File: config.mk
export PLATFORM = ihp-sg13g2
export DESIGN_NAME = quad_encoder_gen_flat
export DESIGN_NICKNAME = d
export VERILOG_FILES = /design/src/rtl/quad_encoder_gen_if.sv /design/src/rtl/quad_encoder_gen.sv /design/src/flat_wrapper.sv
export SDC_FILE = /design/constraint.sdc
export NUM_CORES = 1
export LEC_CHECK = 0
export BUFFER_PORTS_ARGS = -buffer_cell sg13g2_buf_2
export CORE_MARGIN = 25
export CORE_UTILIZATION = 55
export DETAILED_ROUTE_END_ITERATION = 8
export PLACE_DENSITY_LB_ADDON = 0.12
export SETUP_SLACK_MARGIN = 0.05
export SYNTH_ARGS = -nofsm -noshare
export SYNTH_HDL_FRONTEND = slang
export SYNTH_SLANG_ARGS = --single-unit
File: constraint.sdc
create_clock -name clock -period 1.9 [get_ports clock]
set_input_delay 0 -clock clock [delete_from_list [all_inputs] [get_ports clock]]
set_output_delay 0 -clock clock [all_outputs]
set_load 0.03 [all_outputs]
File: src/rtl/quad_encoder_gen_if.sv
// Command channel of the quadrature encoder stimulus generator.
// The requester holds cmd_valid and the payload stable until cmd_ready is seen.
interface quad_encoder_gen_if #(
   parameter int COUNT_W  = 16,
   parameter int PERIOD_W = 16
);
   logic                cmd_valid;
   logic                cmd_ready;
   logic                cmd_dir;
   logic [COUNT_W-1:0]  cmd_steps;
   logic [PERIOD_W-1:0] cmd_period;

   modport master (
      output cmd_valid, cmd_dir, cmd_steps, cmd_period,
      input  cmd_ready
   );

   modport slave (
      input  cmd_valid, cmd_dir, cmd_steps, cmd_period,
      output cmd_ready
   );
endinterface

File: src/rtl/quad_encoder_gen.sv
// Quadrature encoder stimulus generator: emits A/B/index edges for commanded
// step counts at a fixed edge spacing, tracking its own 4x position.
module quad_encoder_gen #(
   parameter int COUNT_W     = 16,
   parameter int PERIOD_W    = 16,
   parameter int ZERO_PERIOD = 4000
) (
   input  logic                clock,
   input  logic                n_reset,
   quad_encoder_gen_if.slave   cmd,
   input  logic                abort,
   output logic                a_out,
   output logic                b_out,
   output logic                n_out,
   output logic [COUNT_W-1:0]  position,
   output logic                busy,
   output logic                done
);

   typedef enum logic [1:0] {IDLE, RUN, FINISH} state_t;

   localparam logic [COUNT_W-1:0]  POS_MAX  = COUNT_W'(ZERO_PERIOD - 1);
   localparam logic [COUNT_W-1:0]  STEP_ONE = COUNT_W'(1);
   localparam logic [PERIOD_W-1:0] PER_ONE  = PERIOD_W'(1);

   state_t              state_q, state_d;
   logic                dir_q;
   logic [PERIOD_W-1:0] period_q;
   logic [PERIOD_W-1:0] period_cnt;
   logic [COUNT_W-1:0]  steps_left;
   logic [COUNT_W-1:0]  pos_next;
   logic [PERIOD_W-1:0] period_eff;
   logic                accept;
   logic                edge_fire;

   // Gray-coded phase taken from the low position bits; only one of A/B flips per step.
   function automatic logic [1:0] phase_of(input logic [1:0] p);
      case (p)
         2'd0:    phase_of = 2'b00;
         2'd1:    phase_of = 2'b10;
         2'd2:    phase_of = 2'b11;
         default: phase_of = 2'b01;
      endcase
   endfunction

   assign period_eff    = (cmd.cmd_period == '0) ? PER_ONE : cmd.cmd_period;
   assign cmd.cmd_ready = (state_q == IDLE);
   assign busy          = (state_q == RUN);
   assign done          = (state_q == FINISH);

   always_comb begin
      pos_next = position;
      if (dir_q) begin
         pos_next = (position == POS_MAX) ? '0 : position + STEP_ONE;
      end else begin
         pos_next = (position == '0) ? POS_MAX : position - STEP_ONE;
      end
   end

   // NOTE: every output of this block gets a default first, so no path can infer a latch.
   always_comb begin
      state_d   = state_q;
      accept    = 1'b0;
      edge_fire = 1'b0;
      case (state_q)
         IDLE: begin
            if (cmd.cmd_valid) begin
               accept  = 1'b1;
               state_d = (cmd.cmd_steps == '0) ? FINISH : RUN;
            end
         end
         RUN: begin
            if (period_cnt == '0) begin
               if (abort) begin
                  state_d = FINISH;
               end else begin
                  edge_fire = 1'b1;
                  if (steps_left == STEP_ONE) state_d = FINISH;
               end
            end
         end
         FINISH:  state_d = IDLE;
         default: state_d = IDLE;
      endcase
   end

   // NOTE: registers use non-blocking assignments so every flop samples pre-edge values.
   always_ff @(posedge clock or negedge n_reset) begin
      if (!n_reset) state_q <= IDLE;
      else          state_q <= state_d;
   end

   always_ff @(posedge clock or negedge n_reset) begin
      if (!n_reset) begin
         dir_q      <= 1'b0;
         period_q   <= PER_ONE;
         period_cnt <= '0;
         steps_left <= '0;
         position   <= '0;
         a_out      <= 1'b0;
         b_out      <= 1'b0;
         n_out      <= 1'b0;
      end else if (accept) begin
         dir_q      <= cmd.cmd_dir;
         period_q   <= period_eff;
         period_cnt <= period_eff - PER_ONE;
         steps_left <= cmd.cmd_steps;
      end else if (edge_fire) begin
         position       <= pos_next;
         {a_out, b_out} <= phase_of(pos_next[1:0]);
         n_out          <= (pos_next == '0);
         steps_left     <= steps_left - STEP_ONE;
         period_cnt     <= period_q - PER_ONE;
      end else if (state_q == RUN && period_cnt != '0) begin
         period_cnt <= period_cnt - PER_ONE;
      end
   end

endmodule
File: src/flat_wrapper.sv
// flat-port wrapper written by rule: the top's interface ports become plain ports
module quad_encoder_gen_flat 
#(
   parameter int COUNT_W     = 16,
   parameter int PERIOD_W    = 16,
   parameter int ZERO_PERIOD = 4000
)
  (clock, n_reset, abort, a_out, b_out, n_out, position, busy, done, cmd_cmd_valid, cmd_cmd_dir, cmd_cmd_steps, cmd_cmd_period, cmd_cmd_ready);
  quad_encoder_gen_if #(.COUNT_W(COUNT_W), .PERIOD_W(PERIOD_W)) cmd_i ();
  input  logic clock;
  input  logic n_reset;
  input  logic abort;
  output logic a_out;
  output logic b_out;
  output logic n_out;
  output logic [COUNT_W-1:0] position;
  output logic busy;
  output logic done;
  input wire logic [$bits(cmd_i.cmd_valid)-1:0] cmd_cmd_valid;
  input wire logic [$bits(cmd_i.cmd_dir)-1:0] cmd_cmd_dir;
  input wire logic [$bits(cmd_i.cmd_steps)-1:0] cmd_cmd_steps;
  input wire logic [$bits(cmd_i.cmd_period)-1:0] cmd_cmd_period;
  output wire logic [$bits(cmd_i.cmd_ready)-1:0] cmd_cmd_ready;
  assign cmd_i.cmd_valid = cmd_cmd_valid;
  assign cmd_i.cmd_dir = cmd_cmd_dir;
  assign cmd_i.cmd_steps = cmd_cmd_steps;
  assign cmd_i.cmd_period = cmd_cmd_period;
  assign cmd_cmd_ready = cmd_i.cmd_ready;
  quad_encoder_gen #(.COUNT_W(COUNT_W), .PERIOD_W(PERIOD_W), .ZERO_PERIOD(ZERO_PERIOD)) u_core (.clock(clock), .n_reset(n_reset), .cmd(cmd_i), .abort(abort), .a_out(a_out), .b_out(b_out), .n_out(n_out), .position(position), .busy(busy), .done(done));
endmodule
After elaboration in Yosys (flattened, before gate mapping)
Cells that the tools add are included.
{"block": "totals", "regBits": 70, "inputBits": 37, "wordCells": 59}
{"block": "classes", "n_addsub": 6, "n_eq_ne": 9, "n_mux": 21, "bitwise": 1, "n_reduce_logical": 13}
{"operator": "16-bit 2-to-1 mux", "count": 9}
{"operator": "16-bit logical NOT", "count": 5}
{"operator": "16-bit by 1-bit subtractor with 16-bit output (second input constant)", "count": 5}
{"operator": "16-bit by 1-bit adder with 16-bit output (second input constant)", "count": 1}
{"operator": "16-bit by 1-bit equality test with 1-bit output (second input constant)", "count": 1}
{"operator": "16-bit by 12-bit equality test with 1-bit output (second input constant)", "count": 1}
{"operator": "16-bit nonzero test", "count": 1}
{"operator": "2-bit 2-to-1 mux", "count": 5}
{"operator": "2-bit case mux with 3 select lines", "count": 1}
{"operator": "1-bit 2-to-1 mux", "count": 5}
{"operator": "2-bit by 1-bit equality test with 1-bit output (second input constant)", "count": 2}
{"operator": "2-bit equality test (second input constant)", "count": 2}
{"operator": "2-bit logical NOT", "count": 2}
{"operator": "2-bit case mux with 2 select lines", "count": 1}
{"operator": "3-bit by 2-bit != test with 1-bit output (second input constant)", "count": 1}
{"operator": "3-bit AND reduction", "count": 1}
{"operator": "3-bit nonzero test", "count": 1}
{"operator": "2-bit by 1-bit != test with 1-bit output (second input constant)", "count": 1}
{"operator": "2-bit != test (second input constant)", "count": 1}
{"operator": "2-bit AND reduction", "count": 1}
{"operator": "2-bit nonzero test", "count": 1}
{"operator": "1-bit logical AND", "count": 1}
{"operator": "1-bit NOT", "count": 1}

Longest topological paths before layout
Gate-level depths: netlist of the first run.
{"block": "depth", "ltp_word": 5, "depth_mapped": 12}

Worst setup path after synthesis of the first run
Ideal clock, no wire load.
{"block": "synth_timing", "path_type": "register to register", "startpoint": "register u_core.position[0]", "endpoint": "register u_core.n_out", "t_arrival_ns": 1.592, "required_time_ns": 1.771, "setup_slack_ns": 0.178, "stages_incl_launch_ff": 11, "n_path_buf": 3, "synth_period_minus_slack_ns": 1.722, "cell_sequence": "dfrbpq_1 buf_2 nor4_2 and3_1 buf_1 and2_1 buf_1 mux2_1 a221oi_1 nand4_1 o21ai_1"}
{"block": "synth_between", "elab_chain_len": 4, "elab_cells_between_ends": 8}
{"item": "start, declared", "line": "quad_encoder_gen.sv:15", "source": "output logic [COUNT_W-1:0] position,"}
{"item": "start signal, assigned", "line": "quad_encoder_gen.sv:109", "source": "position <= pos_next;"}
{"item": "16-bit by 1-bit subtractor with 16-bit output, or another cell as far along", "line": "quad_encoder_gen.sv:56", "source": "pos_next = (position == '0) ? POS_MAX : position - STEP_ONE;"}
{"item": "16-bit 2-to-1 mux (on tied branches)", "line": "quad_encoder_gen.sv:56, quad_encoder_gen.sv:54"}
{"item": "16-bit 2-to-1 mux (*)", "line": "quad_encoder_gen.sv:53", "source": "if (dir_q) begin"}
{"item": "16-bit logical NOT (*)", "line": "quad_encoder_gen.sv:111", "source": "n_out <= (pos_next == '0);"}
{"item": "end signal, assigned", "line": "quad_encoder_gen.sv:111"}
{"item": "end, declared", "line": "quad_encoder_gen.sv:14", "source": "output logic n_out,"}
Every way passes the cells marked *; elsewhere a longest branch is shown, timed or not.
A chain may end at the register's enable or synchronous reset.

Final worst setup path of the first run
{"block": "layout_timing", "startpoint": "register u_core.position[9]", "endpoint": "register u_core.n_out"}
Same word-level chain as after synthesis.

==> results of run 1 <==
-- logic make-up (layout without fill, tap and decap cells) --
logic type                count (synthesis)  in the layout
xor gates and xnor gates                 20             20
buffers and inverters                    81            217
muxes                                    24             24
and+or+nand+nor                         265            265
AOI/OAI and AO/OA                       134            134
DFF                                      69             69
-- worst min-delay path, delay by kind of cell --
kind / cells / cell delay (ns)
compound gates: 1 / 0.04
buf+inv: 1 / 0.08
simple gates: 3 / 0.25
-- power by group through the flow --
stage	logic (mW)	registers [mW]	clock network, mW
after floorplan	1.44	2.86	0
after global placement	1.74	2.94	0
after detailed placement	1.78	2.96	0
after CTS	1.84	2.94	1.11
after global routing	2.09	2.98	1.18
final	1.89	2.94	1.09
-- placed cells by master, fill, tap and decap left out, types with 16 or more instances in the layout --
| master | synthesis | final |
|---|---|---|
| dfrbpq_1 | 69 | 69 |
| buf_1 | 25 | 64 |
| nand2_1 | 62 | 62 |
| o21ai_1 | 62 | 62 |
| buf_2 | 14 | 61 |
| inv_1 | 30 | 41 |
| nor2_1 | 37 | 37 |
| dlygate4sd3_1 | 0 | 34 |
| a21oi_1 | 32 | 32 |
| nand3_1 | 27 | 27 |
| mux2_1 | 23 | 23 |
| nor3_1 | 18 | 18 |
| nor4_1 | 19 | 18 |
| nand4_1 | 17 | 17 |
| buf_8 | 0 | 16 |
-- state kept, by name (all words and copies together), names as in the netlist --
register and flops:
u_core.a_out 1, u_core.dir_q 1, u_core.n_out 1, u_core.period_cnt 16
u_core.period_q 16, u_core.position 16, u_core.state_q 2, u_core.steps_left 16
-- what timing repair did --
action,CTS,global route
gates resized for setup,0,2
hold endpoints to repair,42,0
setup buffers,0,5
hold buffers,34,0
setup endpoints to repair,0,7
-- area by class of cell --
class | count | area [um^2] | share of cell area (%)
timing repair buffer | 159 | 1570 | 15.4
sequential | 69 | 3380 | 33.1
clock buffer | 17 | 392 | 3.84
inverter | 30 | 163 | 1.60
multi-input combinational | 443 | 4630 | 45.4
clock inverter | 11 | 59.9 | 0.587
-- worst min path at each step --
stage	from	to	slack, ns	depth (start not counted)
after floorplan	n_reset	u_core.a_out$_DFFE_PN0P_	0.1	0
after global placement	cmd_cmd_steps[0]	u_core.steps_left[0]$_DFFE_PN0P_	0.17	3
after detailed placement	cmd_cmd_steps[0]	u_core.steps_left[0]$_DFFE_PN0P_	0.18	3
after CTS	cmd_cmd_valid	u_core.state_q[1]$_DFFE_PN0P_	0.05	5
after global routing	cmd_cmd_valid	u_core.state_q[1]$_DFFE_PN0P_	0.08	5
final	cmd_cmd_valid	u_core.state_q[1]$_DFFE_PN0P_	0.07	5
-- metrics by stage --
stage | setup slack, ns | util (%)
final | 0.150 | 67.6
after global routing | 0.0383 | 67.6
after CTS | 0.137 | 67.2
after detailed placement | 0.151 | 60.6
after global placement | 0.147 | 60.6
after floorplan | 0.178 | -
-- metal layers --
layer	up-vias	GRT usage (%)
Metal1	2434	-
Metal3	189	13.1
Metal4	4	0.101
Metal5	-	0
Metal2	2256	21.7
==> results.json, run 1 <==
{
  "yosys-top-cells-count": "dfrbpq_1 (69), nand2_1 (62), o21ai_1 (62)",
  "avgViaCountPerCell": 6.70,
  "critPathMaxFanout": 6,
  "rr_endpoint": "u_core.n_out$_DFFE_PN0P_",
  "drv_fanout": 1,
  "ys_warn_count": 1,
  "port-buffer-count": 58,
  "grt_usage_pct": 8.49,
  "finalInstanceArea_um2": 10200,
  "outcome": "finished with violations",
  "clk_path_buf_depth": 2,
  "finalSetupTns_ns": 0,
  "synth_comb_area_leader": "simple AND/OR/NAND/NOR gates",
  "tap_cells": 0,
  "startpoint_type": "register",
  "critPathRequiredTime_ns": 2.10,
  "synth.area.mux_share_pct": 5.06,
  "max_stage_delay_ns": 0.24,
  "path_class": "register to register",
  "min_period_ns": 1.75,
  "critical_path.cell_chain": "buf_1, and4_1, nand4_1, o21ai_1, a221oi_1, nor4_2, nand4_1, o21ai_1",
  "seq_power_share_pct": 49.7,
  "stdcell_count": 729,
  "vias": 4883,
  "start_util_pct": 57.3,
  "synth_top_area_cell": "dfrbpq_1",
  "ir_drop_v": 0.0106,
  "endpoint": "u_core.n_out$_DFFE_PN0P_",
  "root_buffer": "buf_4",
  "setup_viol": 0,
  "drt-total-wl_um": 19200,
  "skew_ns": 0.00784,
  "cp-startpoint": "u_core.position[9]$_DFFE_PN0P_",
  "clkLatencyLatePin_ns": 0.34,
  "post_dp_cell_area_um2": 9140,
  "sw_frac_of_total_pct": 30.1,
  "routedWlPerCell_um": 26.4,
  "synth_compound_area_share_pct": 15.7,
  "place_inst": 662,
  "end_kind": "register",
  "cp.arrival_ns": 1.95,
  "ant_nets": 0,
  "synth_ff_type": "dfrbpq_1",
  "synth_fp_nets": 630,
  "worst_pin_slew_ns": 0.359,
  "final_layout_size_suffix_gt1_share_pct": 12.8,
  "critical_path_depth": 8,
  "holdWs_ns": 0.0666,
  "antenna_found_initial": 0,
  "avgSynthCellArea_um2": 14.6,
  "synth_xor_area_share_pct": 3.36,
  "gp_congestion": 0.501,
  "power.leakage_nw": 361,
  "htreeDepth": 4,
  "grt_setup_unrepaired": "true",
  "die_area_um2": 30800,
  "fmax_ghz": 0.571,
  "chipHeight_um": 175,
  "grt.overflow.total": 0,
  "cts_buffers": 17,
  "hp-class": "input pin to register",
  "worst-path-buf-inv": 1,
  "period_share_pct": 92.1,
  "dp_hpwl_um": 14700,
  "layout.nets": 757,
  "synth_area_um2": 8650,
  "p_int_mw": 4.14,
  "grt_first_pass_wirelength_um": 30800,
  "grt_pass1_vias": 4789,
  "power.share.clock_pct": 18.4,
  "core_area_um2": 15100,
  "yosys_register_bits": 69,
  "timing.slew.headroom_pct": 85.7,
  "ys_seq_area_share_pct": 39.1,
  "syn_inst": 593,
  "crit_family": "simple AND/OR/NAND/NOR gates",
  "die_w_um": 175,
  "maxCapViolCount": 0,
  "finalPower_mw": 5.92,
  "yosysUniqueCellTypes": 34,
  "cp_slowest_cell": "dfrbpq_1",
  "yosys.area_share.simple_pct": 29.3,
  "regToRegStartpoint": "u_core.position[9]$_DFFE_PN0P_",
  "synthMostInstantiatedCell": "dfrbpq_1",
  "n_fill_cell": 779,
  "r2r_slack_ns": 0.15,
  "cts.clk_slew.worst_paths_ns": 0.03,
  "worst_r2r_path_depth": 8,
  "rows": 32,
  "ios": 59,
  "drv_slew": 0,
  "insertedDiodeCount": 0,
  "cts_tree": "done",
  "p_sw_mw": 1.78,
  "metal3_length_um": 8420,
  "synth_area_leaders": "dfrbpq_1 (39%), o21ai_1 (6.5%), nand2_1 (5.2%), mux2_1 (4.8%), a21oi_1 (3.4%)",
  "routed.top_layer": "Metal5",
  "violations": "fanout limit",
  "comb_power_share_pct": 31.9,
  "first_pass_iters": 5,
  "dr_wl_metal4_um": 958,
  "hold_viol_final": 0,
  "drt-metal2-wl_um": 9840,
  "power_density_nw_per_um2": 581,
  "drc": 0,
  "syn2layout_area_growth_pct": 18.0,
  "cts_sinks": 69,
  "netlist.area_leader.share_pct": 39.1,
  "grt_start_max_net_pins": 17,
  "drt_iter0_markers": 385
}
Note: power is estimated with default switching activity, not from simulation.
==> run 2, diff against run 1 <==
- ABC_AREA: unset -> 1
==> results.json, run 2 <==
{
  "violations": "fanout limit",
  "worst_pin_slew_ns": 0.249,
  "avgViaCountPerCell": 5.82,
  "root_buffer": "buf_4",
  "layout_common_cells": "buf_1 (94), inv_1 (78), buf_2 (64)",
  "skew_ns": 0.00612,
  "netlist.area_leader.share_pct": 45.0,
  "setup_viol": 0,
  "vias": 4340,
  "ios": 59,
  "post-place-ws_ns": -0.0566,
  "first_pass_iters": 4,
  "clk_path_buf_depth": 2,
  "cts_sinks": 69,
  "layout.nets": 770,
  "antenna_found_initial": 0,
  "fmax_ghz": 0.541,
  "cts_tree": "done",
  "synth_top_area_cell": "dfrbpq_1",
  "start_util_pct": 57.1,
  "maxCapViolCount": 0,
  "outcome": "finished with violations",
  "synth_area_leaders": "dfrbpq_1 (45%), nand2_1 (7.2%), nor2_1 (6.4%), o21ai_1 (5.2%), inv_1 (5.1%)",
  "startpoint_type": "register",
  "drc": 0,
  "rows": 30,
  "gp_congestion": 0.508,
  "ys_seq_area_share_pct": 45.0,
  "r2r_slack_ns": 0.05,
  "yosys-top-cells-count": "nand2_1 (75), inv_1 (70), dfrbpq_1 (69)",
  "die_area_um2": 27900,
  "grt_setup_unrepaired": "true",
  "insertedDiodeCount": 0,
  "syn_inst": 541,
  "grt_pass1_vias": 4367,
  "cts.clk_slew.worst_paths_ns": 0.03,
  "ir_drop_v": 0.00646,
  "final_layout_size_suffix_gt1_share_pct": 19.7,
  "power.leakage_nw": 276,
  "drv_slew": 0,
  "syn2layout_area_growth_pct": 31.7,
  "drt_iter0_markers": 283,
  "synthMostInstantiatedCell": "nand2_1",
  "path_class": "register to register",
  "end_kind": "register",
  "timing.slew.headroom_pct": 90.1,
  "critPathMaxFanout": 5,
  "grt_usage_pct": 8.14,
  "cp.arrival_ns": 2.05,
  "synth_area_um2": 7520,
  "ys_warn_count": 1,
  "cts_buffers": 17,
  "critPathRequiredTime_ns": 2.10,
  "drv_fanout": 1,
  "htreeDepth": 4,
  "clkLatencyLatePin_ns": 0.33,
  "avgSynthCellArea_um2": 13.9,
  "min_period_ns": 1.85,
  "chipHeight_um": 167,
  "grt_first_pass_wirelength_um": 26800,
  "port-buffer-count": 58,
  "final_common_cell": "buf_1",
  "routedWlPerCell_um": 22.3,
  "grt.overflow.total": 0,
  "hold_viol_final": 0,
  "yosys_register_bits": 69,
  "ant_nets": 0,
  "period_share_pct": 97.3,
  "synth_ff_type": "dfrbpq_1",
  "post_dp_cell_area_um2": 8440,
  "finalInstanceArea_um2": 9900,
  "setup_ws_ns": 0.0509,
  "power_density_nw_per_um2": 330,
  "hp-class": "input pin to register",
  "dp_hpwl_um": 12100,
  "synth_fp_nets": 578,
  "tap_cells": 0,
  "grt_start_max_net_pins": 17,
  "holdWs_ns": 0.0603,
  "drt-total-wl_um": 16600,
  "core_area_um2": 13200,
  "yosysUniqueCellTypes": 30,
  "die_w_um": 167
}
[run 2: cell count changes after synthesis, moves of 10 or more]
| cell | before | now |
|---|---|---|
| and2_1 | 15 | 3 |
| nor3_1 | 18 | 8 |
| nor2b_1 | 3 | 15 |
| mux2_1 | 23 | 2 |
| nor2_1 | 37 | 66 |
| a21o_1 | 12 | 22 |
| o21ai_1 | 62 | 43 |
| nand2_1 | 62 | 75 |
| inv_1 | 30 | 70 |
| buf_2 | 14 | 2 |
| buf_4 | 12 | 0 |
| and3_1 | 14 | 2 |
[run 2: critical path, stage by stage, from the launching register on]
cell	delay [ns]
dfrbpq_2	0.20
nor2_2	0.07
nand2_2	0.08
buf_4	0.09
nor2_2	0.04
o21ai_1	0.10
nand2_2	0.06
nand3_1	0.13
nor3_2	0.11
nand4_1	0.18
nor3_2	0.12
nand3_1	0.13
nor3_2	0.17
buf_1	0.11
nor2_1	0.04
a22oi_1	0.09
[run 2: path summary, 6_finish.rpt]
| check | from | endpoint | depth (start not counted) |
|---|---|---|---|
| setup / recovery | u_core.state_q[1]$_DFFE_PN0P_ | u_core.period_cnt[13]$_DFFE_PN0P_ | 15 |
| hold / removal | abort | u_core.position[13]$_DFFE_PN0P_ | 7 |
| setup reg to reg | u_core.state_q[1]$_DFFE_PN0P_ | u_core.period_cnt[13]$_DFFE_PN0P_ | 15 |
| hold reg to reg | u_core.n_out$_DFFE_PN0P_ | u_core.n_out$_DFFE_PN0P_ | 2 |
| max in group asynchronous | n_reset | u_core.position[1]$_DFFE_PN0P_ | 5 |
| min in group asynchronous | n_reset | u_core.period_q[5]$_DFFE_PN0P_ | 2 |
[run 2: repair_timing]
item / CTS / global route
setup buffers: 19 / 13
hold endpoints to repair: 40 / 0
hold buffers: 37 / 0
resized for setup: 25 / 16
setup endpoints to repair: 2 / 15
pin swaps: 13 / 16
[run 2: layout make-up]
cell class,count,area [um^2]
clock buffers,21,421
multi-input cells,380,3720
flip-flops and latches,69,3410
inverters,71,394
repair buffers,194,1900
fillers,591,3270
clock inverters,11,59.9
[run 2: per-layer routing]
layer   share of wire [%]  up-vias  track usage, %  wire length [um]
Metal1                  -     2243               -                 -
Metal2                 52     1943            21.0              8710
Metal3                 41      152            12.2              6890
Metal4                6.0        2           0.317               995
Metal5              0.048        -               0                 8
[run 2: power by group]
group          total (mW)  internal (mW)  switching (mW)
combinational       0.210          0.105           0.104
clock                1.10          0.675           0.424
sequential           1.96           1.94          0.0187
total                3.27           2.72           0.546
[run 2: per-stage QoR]
stage	std cells	power, mW	util (%)	TNS, ns
after floorplan	541	2.05	-	-0.445
after global placement	645	2.13	64.0	0
after detailed placement	645	2.13	64.0	-0.0566
after CTS	733	3.27	74.0	0
after global routing	746	3.37	75.2	-0.472
final	746	3.27	75.2	0
[run 2: cells by family (layout without fill, tap and decap cells)]
logic type             count (synthesis)  in the layout  synth area share, %
AND/OR/NAND/NOR                      225            225                 24.8
AO/OA/AOI/OAI                        126            126                 17.0
buffers and inverters                 92            297                 7.46
flip-flops                            69             69                 45.0
XOR/XNOR                              27             27                 5.22
multiplexers                           2              2                0.483
==> run 3, diff against run 2 <==
- BUFFER_PORTS_ARGS: -buffer_cell sg13g2_buf_2 -> -buffer_cell sg13g2_buf_1
- CAP_MARGIN: unset -> 20
==> results.json, run 3 (synthesis results as in run 2) <==
{
  "end_kind": "register",
  "fmax_ghz": 0.500,
  "tap_cells": 0,
  "worst_pin_slew_ns": 0.264,
  "n_fill_cell": 560,
  "maxCapViolCount": 0,
  "setup_ws_ns": -0.0984,
  "cp_slowest_cell": "dfrbpq_2",
  "grt_first_pass_wirelength_um": 27400,
  "drt-total-wl_um": 17500,
  "cts_sinks": 69,
  "htreeDepth": 4,
  "cts_tree": "done",
  "first_pass_iters": 5,
  "clkLatencyLatePin_ns": 0.34,
  "regToRegStartpoint": "u_core.position[1]$_DFFE_PN0P_",
  "worst-path-buf-inv": 4,
  "dp_hpwl_um": 11700,
  "power.leakage_nw": 270,
  "hold_depth": 7,
  "startpoint_type": "register",
  "cp.arrival_ns": 2.20,
  "power_density_nw_per_um2": 324,
  "max_stage_delay_ns": 0.20,
  "hold_viol_final": 0,
  "finalInstanceArea_um2": 10100,
  "final_common_cell": "buf_1",
  "ios": 59,
  "final_layout_size_suffix_gt1_share_pct": 11.9,
  "syn2layout_area_growth_pct": 34.1,
  "utilization_pct": 76.5,
  "vias": 4577,
  "post_dp_cell_area_um2": 8300,
  "layout_common_cells": "buf_1 (187), inv_1 (79), nand2_1 (61)",
  "cts.clk_slew.worst_paths_ns": 0.03,
  "outcome": "finished with violations",
  "die_area_um2": 27900,
  "crit_family": "simple AND/OR/NAND/NOR gates",
  "p_int_mw": 2.71,
  "start_util_pct": 57.1,
  "seq_power_share_pct": 59.9,
  "avgViaCountPerCell": 5.87,
  "p_sw_mw": 0.556,
  "die_w_um": 167,
  "rr_endpoint": "u_core.n_out$_DFFE_PN0P_",
  "grt_pass1_vias": 4455,
  "cts_buffers": 17,
  "grt_setup_unrepaired": "true",
  "finalPower_mw": 3.27,
  "violations": "fanout limit, setup timing",
  "path_class": "register to register",
  "skew_ns": 0.00528,
  "port-buffer-count": 58,
  "worst_r2r_path_depth": 18,
  "grt_start_max_net_pins": 17,
  "hp-class": "input pin to register",
  "drv_fanout": 1,
  "layout.nets": 804,
  "drv_slew": 0,
  "grt.overflow.total": 0,
  "drt_iter0_markers": 392,
  "critPathMaxFanout": 4,
  "min_period_ns": 2.00,
  "timing.slew.headroom_pct": 89.5,
  "clk_path_buf_depth": 2,
  "chipHeight_um": 167,
  "hold_end": "u_core.steps_left[0]$_DFFE_PN0P_",
  "hold_start": "abort",
  "critPathRequiredTime_ns": 2.11,
  "gp_congestion": 0.504,
  "antenna_found_initial": 0,
  "ant_nets": 0,
  "drc": 0,
  "setup_viol": 3,
  "period_share_pct": 105,
  "comb_power_share_pct": 6.2,
  "sw_frac_of_total_pct": 17.0,
  "r2r_slack_ns": -0.1,
  "root_buffer": "buf_4",
  "critical_path.cell_chain": "nor2_2, nand3b_1, nor2_2, buf_1, nand2_2, nor2_2, nand2_2, nor2_2, buf_1, buf_1, buf_1, xnor2_1, o21ai_1, nor4_2, nand3_1, nor3_1, nand3b_1, o21ai_1",
  "grt_usage_pct": 8.39,
  "power.share.clock_pct": 33.9,
  "core_area_um2": 13200,
  "routedWlPerCell_um": 22.5,
  "ir_drop_v": 0.00440,
  "rows": 30,
  "insertedDiodeCount": 0
}
[run 3: changes by cell type in the layout (fill, tap and decap cells not counted), sizes merged]
cell         previous run  this run
dlygate4sd3            37        35
buf                   178       214
[run 3: worst max-delay path by stage]
| stage | from | to | cells past startpoint |
|---|---|---|---|
| 3_5_place_dp | u_core.position[0]$_DFFE_PN0P_ | u_core.n_out$_DFFE_PN0P_ | 20 |
| 6_report | u_core.position[1]$_DFFE_PN0P_ | u_core.n_out$_DFFE_PN0P_ | 18 |
| 5_1_grt | u_core.position[1]$_DFFE_PN0P_ | u_core.n_out$_DFFE_PN0P_ | 18 |
| 4_1_cts | u_core.state_q[1]$_DFFE_PN0P_ | u_core.period_cnt[15]$_DFFE_PN0P_ | 17 |
| 2_1_floorplan | u_core.state_q[0]$_DFFE_PN0P_ | u_core.period_cnt[15]$_DFFE_PN0P_ | 16 |
| 3_3_place_gp | u_core.period_cnt[14]$_DFFE_PN0P_ | u_core.n_out$_DFFE_PN0P_ | 14 |
[run 3: layout make-up]
class,instances,area (um^2),share of cell area (%)
Clock buffer,21,421,4.18
Clock inverter,11,59.9,0.594
Inverter,71,392,3.89
Multi-Input combinational cell,380,3720,37.0
Sequential cell,69,3410,33.9
Timing Repair Buffer,228,2060,20.5
[run 3: metrics by stage]
step	cells	setup slack (ns)	hold WS, ns	setup TNS [ns]
4_1_cts	758	0.0414	0.122	0
3_3_place_gp	639	0.0684	0.190	0
2_1_floorplan	541	-0.173	0.0970	-0.445
5_1_grt	780	-0.224	0.186	-1.05
3_5_place_dp	639	-0.0919	0.196	-0.0919
6_report	780	-0.0984	0.169	-0.119
[run 3: power by group through the flow]
stage / clock (mW) / combinational, mW / sequential [mW]
floorplan: 0 / 0.0586 / 1.99
global placement: 0 / 0.144 / 1.97
detailed placement: 0 / 0.146 / 1.97
CTS: 1.12 / 0.193 / 1.96
global route: 1.19 / 0.221 / 1.96
finish: 1.11 / 0.202 / 1.96
[run 3: per-layer routing]
layer | routed length [um] | track usage (%) | vias to the layer above
Metal4 | 1620 | 1.13 | 0
Metal2 | 8810 | 21.3 | 2026
Metal3 | 7090 | 12.3 | 235
Metal5 | 0 | 0 | -
Metal1 | - | - | 2316
[run 3: worst register-to-register path, delay by kind of cell, from the launching register on]
family	cells	stage delay (ns)
compound gates	2	0.16
simple gates	11	1.11
flops	1	0.20
xor+xnor	1	0.09
buf+inv	4	0.30
[run 3: timing repair]
action,in CTS,in global routing
pin swaps,13,25
setup buffers,52,32
hold buffers,35,0
gates resized for setup,27,20
endpoints found under the setup margin,4,18
endpoints found under the hold margin,37,0
